<file path="src/rtl/w4823_fir_if.sv">
// w4823_fir_if: sample, coefficient and result signals of the serial FIR.
interface w4823_fir_if;
    logic signed [15:0] din;
    logic               valid_in;
    logic signed [16:0] cin;
    logic [5:0]         caddr;
    logic               cload;
    logic signed [15:0] dout;
    logic               valid;
    modport master (output din, valid_in, cin, caddr, cload, input dout, valid);
    modport slave (input din, valid_in, cin, caddr, cload, output dout, valid);
endinterface

</file>
<file path="src/rtl/w4823_fir.sv">
// w4823_fir: 64-tap serial FIR, one MAC per clk2 cycle, samples from clk1 ticks or valid_in.
// Define W4823_FIR_SAT_EN to saturate the output instead of wrapping it.
module w4823_fir (
    input  logic clk2,
    input  logic rst_n,
    input  logic clk1,
    w4823_fir_if.slave bus
);
    typedef enum logic [1:0] {IDLE, MAC, OUT} state_t;
    state_t state, state_nx;
    logic sync1, sync2, sync3, tick, req;
    logic [5:0] wptr, k, ridx;
    logic signed [38:0] acc;
    logic signed [32:0] prod;
    logic signed [15:0] scaled, dout_r;
    logic valid_r;
    logic signed [15:0] dline [64];
    logic signed [16:0] cmem [64];

    // clk1 is asynchronous: two flops to resolve metastability, a third for the rising edge
    always_ff @(posedge clk2 or negedge rst_n) begin
        if (!rst_n) begin
            sync1 <= 1'b0;
            sync2 <= 1'b0;
            sync3 <= 1'b0;
        end else begin
            sync1 <= clk1;
            sync2 <= sync1;
            sync3 <= sync2;
        end
    end

    assign tick = sync2 & ~sync3;
    assign req  = tick | bus.valid_in;

    always_ff @(posedge clk2 or negedge rst_n) begin
        if (!rst_n) state <= IDLE;
        else        state <= state_nx;
    end

    always_comb begin
        state_nx = state;
        if (state == IDLE && req)              state_nx = MAC;
        else if (state == MAC && k == 6'd63)   state_nx = OUT;
        else if (state == OUT)                 state_nx = IDLE;
    end

    always_ff @(posedge clk2 or negedge rst_n) begin
        if (!rst_n) begin
            for (int i = 0; i < 64; i++) cmem[i] <= '0;
        end else if (bus.cload) begin
            cmem[bus.caddr] <= bus.cin;
        end
    end

    // wptr already points past the newest sample once MAC starts
    assign ridx = wptr - 6'd1 - k;
    assign prod = 33'(dline[ridx]) * 33'(cmem[k]);

`ifdef W4823_FIR_SAT_EN
    logic signed [22:0] sh;
    assign sh = acc[38:16];
    assign scaled = (sh > 23'sd32767) ? 16'sh7fff :
                    (sh < -23'sd32768) ? 16'sh8000 : sh[15:0];
`else
    assign scaled = acc[31:16];
`endif

    always_ff @(posedge clk2 or negedge rst_n) begin
        if (!rst_n) begin
            for (int i = 0; i < 64; i++) dline[i] <= '0;
            wptr    <= '0;
            k       <= '0;
            acc     <= '0;
            dout_r  <= '0;
            valid_r <= 1'b0;
        end else begin
            valid_r <= (state == OUT);
            if (state == OUT) dout_r <= scaled;
            if (state == IDLE && req) begin
                dline[wptr] <= bus.din;
                wptr        <= wptr + 6'd1;
                acc         <= '0;
                k           <= '0;
            end
            if (state == MAC) begin
                acc <= acc + 39'(prod);
                k   <= k + 6'd1;
            end
        end
    end

    assign bus.dout  = dout_r;
    assign bus.valid = valid_r;
endmodule

</file>
<file path="src/flat_wrapper.sv">
// flat-port wrapper written by rule: the top's interface ports become plain ports
module w4823_fir_flat 
  (clk2, rst_n, clk1, bus_din, bus_valid_in, bus_cin, bus_caddr, bus_cload, bus_dout, bus_valid);
  w4823_fir_if bus_i ();
  input  logic clk2;
  input  logic rst_n;
  input  logic clk1;
  input wire logic [$bits(bus_i.din)-1:0] bus_din;
  input wire logic [$bits(bus_i.valid_in)-1:0] bus_valid_in;
  input wire logic [$bits(bus_i.cin)-1:0] bus_cin;
  input wire logic [$bits(bus_i.caddr)-1:0] bus_caddr;
  input wire logic [$bits(bus_i.cload)-1:0] bus_cload;
  output wire logic [$bits(bus_i.dout)-1:0] bus_dout;
  output wire logic [$bits(bus_i.valid)-1:0] bus_valid;
  assign bus_i.din = bus_din;
  assign bus_i.valid_in = bus_valid_in;
  assign bus_i.cin = bus_cin;
  assign bus_i.caddr = bus_caddr;
  assign bus_i.cload = bus_cload;
  assign bus_dout = bus_i.dout;
  assign bus_valid = bus_i.valid;
  w4823_fir u_core (.clk2(clk2), .rst_n(rst_n), .clk1(clk1), .bus(bus_i));
endmodule
</file>
<file path="config.mk">
export PLATFORM = asap7
export DESIGN_NAME = w4823_fir_flat
export DESIGN_NICKNAME = d
export VERILOG_FILES = /design/src/rtl/w4823_fir_if.sv /design/src/rtl/w4823_fir.sv /design/src/flat_wrapper.sv
export SDC_FILE = /design/constraint.sdc
export NUM_CORES = 2
export LEC_CHECK = 0
export BUFFER_PORTS_ARGS = -buffer_cell BUFx2_ASAP7_75t_R
export CAP_MARGIN = 0
export CORE_AREA = 1 1 56.3 56.5
export CORNER = BC
export DETAILED_ROUTE_END_ITERATION = 10
export DIE_AREA = 0 0 57.3 57.5
export PLACE_DENSITY = 0.84
export SLEW_MARGIN = 5
export SYNTH_ARGS = -nofsm -noshare
export SYNTH_HDL_FRONTEND = slang
export SYNTH_SLANG_ARGS = --single-unit
</file>
<file path="constraint.sdc">
# times in ps, capacitances in fF
create_clock -name clk2 -period 3280 [get_ports clk2]
set_input_delay 656 -clock clk2 [delete_from_list [all_inputs] [get_ports clk2]]
set_output_delay 656 -clock clk2 [all_outputs]
set_load 0.5 [all_outputs]
</file>
# After elaboration in Yosys (flattened, before gate mapping)
# Index checks and enable logic that the tools add are counted.
# W data, S select, Z words.
# word_totals
ff_bits,2185
output_inout_bits,17
# op_classes
addsub,5
n_mul,1
magnitude_cmp,6
n_eq_ne,3
muxes,19
n_bitwise,7
reduce_logical,7
# op_table
op,count
$bwmux W1088,1
$bwmux W1024,1
$bmux W17 S6,1
$demux W17 S6,1
$bmux W16 S6,1
$demux W16 S6,1
$mux W39,2
$mux W17,3
$mux W16,3
$add A39 B33 Y39,1
$mul A16 B17 Y33,1
$ge A7 B7 Y1 const B,4
$not A6 Y7,4
$lt A7 B1 Y1 const B,2
$add A6 B1 Y6 const B,2
$mux W6,2
$eq A6 B6 Y1 const B,1
$mux W2,3
$sub A6 B1 Y6 const B,1
$sub A6 B6 Y6,1
$logic_and A1 B1 Y1,4
$reduce_bool A3 Y1,1
$eq A2 B1 Y1 const B,1
$eq A2 B2 Y1 const B,1
5 further kinds,5

# Longest topological paths before layout
# logic_depth
ltp_word,9
depth_mapped,53
mapped_depth_nobuf,34

# Worst setup path after synthesis
# OpenSTA, ideal clock, no wires.
# synth_timing
path_kind,flip-flop to flip-flop
startpoint,reg u_core.k[0]
endpoint,reg u_core.acc[22]
arrival_ps,1275.5
path_slack_ps,1988.8
path_stages_with_launch,53
path_buffers,22
period_less_slack_ps,1291.2
cell_sequence,DFFASRHQNx1 > BUFx6f > BUFx3 > BUFx2 > BUFx2 > BUFx2 > BUFx2 > BUFx2 > BUFx2 > BUFx2 > BUFx2 > BUFx2 > NAND2x1 > FAx1 > BUFx2 > BUFx2 > BUFx2 > BUFx2 > (+17 left out) > FAx1 > INVx1 > FAx1 > INVx1 > FAx1 > INVx1 > FAx1 > OR2x2 > MAJx2 > OR4x1 > OA21x2 > OA21x2 > MAJx2 > MAJx2 > OA21x2 > NAND2x1 > XNOR2x2 > OAI22x1
# synth_between
elab_chain_len,8
elab_cells_between_ends,12
classes_between,2 x add/sub; 1 x mul; 7 x mux; 2 x bitwise
# synth_lines
element,line,rtl
"start, declared",w4823_fir.sv:12,"logic [5:0] wptr, k, ridx;"
"start signal, assigned",w4823_fir.sv:88,k <= k + 6'd1;
$sub A6 B6 Y6,w4823_fir.sv:57,assign ridx = wptr - 6'd1 - k;
$not A6 Y7 (not written as such),w4823_fir.sv:58,assign prod = 33'(dline[ridx]) * 33'(cmem[k]);
$bmux W16 S6,w4823_fir.sv:58,
$mux W16 (not written as such) (2 in a row),w4823_fir.sv:58,
$mul A16 B17 Y33 *,w4823_fir.sv:58,
$add A39 B33 Y39 *,w4823_fir.sv:87,acc <= acc + 39'(prod);
$mux W39 *,w4823_fir.sv:86,if (state == MAC) begin
"end signal, assigned",w4823_fir.sv:87,
"end, declared",w4823_fir.sv:13,logic signed [38:0] acc;
# Mark *: on every way between the ends. The rest lies on a longest branch, timed or not. The select of a mux whose other input is x is not followed.
# A chain may end at the register's enable or synchronous reset.

# Worst setup path after layout
# layout_timing
startpoint,reg u_core.wptr[0]
endpoint,reg u_core.acc[31]
# layout_between
elab_chain_len,9
# layout_lines
element,line,rtl
"start, declared",w4823_fir.sv:12,
"start signal, assigned",w4823_fir.sv:82,wptr <= wptr + 6'd1;
$sub A6 B1 Y6,w4823_fir.sv:57,
$sub A6 B6 Y6,w4823_fir.sv:57,
$not A6 Y7 (not written as such),w4823_fir.sv:58,
$bmux W16 S6,w4823_fir.sv:58,
$mux W16 (not written as such) (2 in a row),w4823_fir.sv:58,
$mul A16 B17 Y33,w4823_fir.sv:58,
$add A39 B33 Y39,w4823_fir.sv:87,
$mux W39,w4823_fir.sv:86,
# Every way passes these cells. The select of a mux whose other input is x is not followed.

==> summary.md <==
| Metric | Value |
|---|---|
| Final setup viols | 0 |
| Ys flop type | DFFASRHQNx1 |
| Nets | 14,900 |
| Max Cap Viol | 0 |
| CP delay by family, top | adder cells |
| Crit-path most repeated cell | OR3x1 |
| Routed wire length on M4 | 6.72 mm |
| M3 wire len | 22.0 mm |
| Count of input and output buffers | 60 |
| F_max | 748 MHz |
| Cells after synthesis | 13,300 |
| Max stage delay on crit path | 176 ps |
| Worst Hold Class | reg -> reg |
| Post-CTS setup buffers | 0 |
| Residual DRC | 0 |
| Die footprint | 0.00329 mm^2 |
| Worst R2R Start | u_core.wptr[0] |
| Critical path buffer and inverter count | 5 |
| Syn-to-layout area delta | 5.73% |
| Failing checks | slew limit |
| Crit path max fanout | 89 |
| Setup TNS | 0 ps |
| Mean Syn Cell Area | 0.137 um^2 |
| CP Data Arrival Time | 1434 ps |
| Latest clock arrival within the worst-skew pair | 105 ps |
| CTS resizes | 0 |
| Largest net degree at the start of global routing | 135 |
| Global Route Usage Sum | 15.0% |
| Clock Root Buffer | BUFx16f |
| Slowest cell on crit path | FAx1 |
| H-Tree Depth | 3 |
| Grt ovf | 0 |
| Area contributors post-synth | DFFASRHQNx1 45%, AO21x1 13%, NOR2x1 10%, AND2x2 4.8%, BUFx2 4.7% |
| First-pass DRT Iterations | 5 |
| Ant diodes | 0 |
| Clock buffer depth | 4 |
| Status | complete, but fails checks |
| Clock-pin slew on the worst setup and hold paths | 16 ps |
| Final Slew Violations | 147 |
| Setup crit end kind | register |
| Clock sink count | 2,178 |
| Vias in the first global route | 111,000 |
| Starting Density | 59.7% |
| Core Box Area | 0.00306 mm^2 |
| Final wirelength | 42.0 mm |
| First-pass GRT wire length | 63.5 mm |
| Row count | 205 |
| Async SR Flop Fraction | 100% |
| Worst rel slew slack | -31.7% |
| # hold bufs at CTS | 0 |
| DRT iter0 DRCs | 4,041 |
| Fin crit period | 1337 ps |
| Synth cell types | 50 |
| Reg-to-reg slack, setup | 1943 ps |
| Via count | 125,000 |
| Setup CP Type | reg -> reg |
| Die height | 57.5 um |
| Yosys reg bits | 2,178 |
| Critical Path RT | 3377 ps |
| Synthesized area | 0.00182 mm^2 |
| Routability cong. | 0.595 |
| Io pins | 61 |
| Cell taking the most area after synthesis | DFFASRHQNx1 |
| Sequential share of the synthesized area | 45.3% |
| Average vias per placed instance | 8.21 |
| Crit path from | u_core.wptr[0] |
| Ys Warns | 1 |
| M2 WL | 12.2 mm |
| Worst setup SP type | register |
| Clock skew | 12.8 ps |
| Fin crit share | 40.8% |
| RSZ-0062 raised after global routing | false |
| Die Width | 57.3 um |
| Total CTS buffers | 114 |
| DPL Wire Length | 25.1 mm |
| Final hold viol count | 0 |
| Top routing layer used | M6 |
| Worst Tran Pin Value | 421 ps |
| Worst hold start | u_core.sync1 |
| Share of cells above drive strength 1 | 17.4% |
| ANT nets after route | 0 |
| TritonCTS clock tree | done |
| Top cell type's share of synthesized area | 45.3% |
| Drt wl/cell | 2.75 um |
-- per-stage QoR --
step / hold WS, ps / utilization [%] / instance area, um^2 / std cells / setup WS (ps)
finish: 25.7 / 63.1 / 1930 / 15300 / 1943
global placement: 31.2 / 61.0 / 1860 / 15100 / 2005
global route: 25.1 / 63.1 / 1930 / 15300 / 1934
floorplan: 30.8 / - / 1920 / 15500 / 1989
detailed placement: 31.7 / 61.0 / 1860 / 15100 / 1999
CTS: 23.0 / 63.1 / 1930 / 15300 / 2001
-- kinds of logic after synthesis --
group,Yosys count,share of synthesized area [%]
simple gates,4817,23.3
compound gates,3700,19.4
other cells,1,0.00240
flops,2178,45.3
buf+inv,2118,7.12
xor+xnor,165,1.45
fa+ha+maj,325,3.46
-- worst paths after layout --
path	cells after the start	end
worst max-delay path	30	u_core.acc[31]
worst min-delay path	1	u_core.sync2
worst max register to register	30	u_core.acc[31]
worst min register to register	1	u_core.sync2
max in group asynchronous	5	u_core.cmem[469]
min in group asynchronous	1	u_core.dline[505]
-- cells in the mapped netlist, types with 3 or more instances --
library cell  instances
OR5x1                13
XNOR2x2              97
AO21x1             2652
BUFx6f                8
AO31x2                5
AND2x2             1008
AND4x1               37
BUFx3                38
OAI22x1              16
XOR2x2               63
BUFx4f                3
DFFASRHQNx1        2178
NAND3x1               9
AO221x1              10
NOR2x1             2162
OAI21x1             121
NAND2x1             542
INVx1               892
MAJx2                44
BUFx2              1173
AND5x1                9
XNOR2x1               4
OA33x2                3
OA22x2               17
AO32x1               18
AOI22x1              14
OA21x2              196
OA211x2             604
AOI21x1              32
OR2x2                90
AO211x2               3
OR4x1                37
OA31x2                3
FAx1                281
AND3x1              377
OR3x1               526
-- layer usage --
| metal | global-route usage, % | vias to the layer above |
|---|---|---|
| M7 | 0 | - |
| M6 | 0 | 0 |
| M5 | 2.54 | 14 |
| M4 | 3.15 | 640 |
| M3 | 32.9 | 11400 |
| M2 | 34.8 | 70100 |
| M1 | - | 43300 |
-- cell usage in the layout (no fill, tap or decap), types with 9 or more instances in the layout --
cell type | Yosys | final
AND2x2 | 1008 | 1008
AND3x1 | 377 | 377
AND4x1 | 37 | 37
AND5x1 | 9 | 9
AO21x1 | 2652 | 2652
AO221x1 | 10 | 10
AO32x1 | 18 | 18
AOI21x1 | 32 | 32
AOI22x1 | 14 | 14
BUFx12 | 0 | 21
BUFx16f | 0 | 12
BUFx2 | 1173 | 77
BUFx24 | 0 | 106
BUFx3 | 38 | 97
BUFx6f | 8 | 35
BUFx8 | 0 | 15
DFFASRHQNx1 | 2178 | 2178
FAx1 | 281 | 281
INVx1 | 892 | 888
INVx3 | 0 | 15
INVx4 | 0 | 13
MAJx2 | 44 | 44
NAND2x1 | 542 | 542
NAND3x1 | 9 | 9
NOR2x1 | 2162 | 2162
OA211x2 | 604 | 604
OA21x2 | 196 | 196
OA22x2 | 17 | 17
OAI21x1 | 121 | 121
OAI22x1 | 16 | 16
OR2x2 | 90 | 90
OR3x1 | 526 | 526
OR4x1 | 37 | 37
OR5x1 | 13 | 13
TIEHIx1 | 1 | 2178
XNOR2x2 | 97 | 98
XOR2x2 | 63 | 64
-- state kept, by name, summed over array words and instances (netlist names) --
name and flops:
u_core.sync3 1, u_core.dline 1024, u_core.bus.dout 16, u_core.wptr 6
u_core.sync2 1, u_core.sync1 1, u_core.cmem 1088, u_core.state 2
u_core.k 6, u_core.acc 32, u_core.bus.valid 1
-- worst register-to-register path: cells and delay by family (launching register included) --
family,cells,stage delay (ps)
adder cells (fa/ha/maj),4,338
AO/OA/AOI/OAI,7,171
flip-flops,1,75
XOR/XNOR,2,79
AND/OR/NAND/NOR,12,346
buffers and inverters,5,324
-- final cells by class --
| type | instances | area, um^2 |
|---|---|---|
| clock buffers | 168 | 57.9 |
| clock inverters | 37 | 5.09 |
| fillers | 15000 | 1130 |
| inverters | 894 | 39.2 |
| multi-input cells | 9007 | 869 |
| flip-flops and latches | 2178 | 826 |
| well taps | 617 | 18.0 |
| tie cells | 2178 | 95.3 |
| repair buffers | 195 | 19.0 |
Power is left out: the tool's default activity adds up to more than one toggle a clock period on the data nets, which glitch-free logic cannot reach.
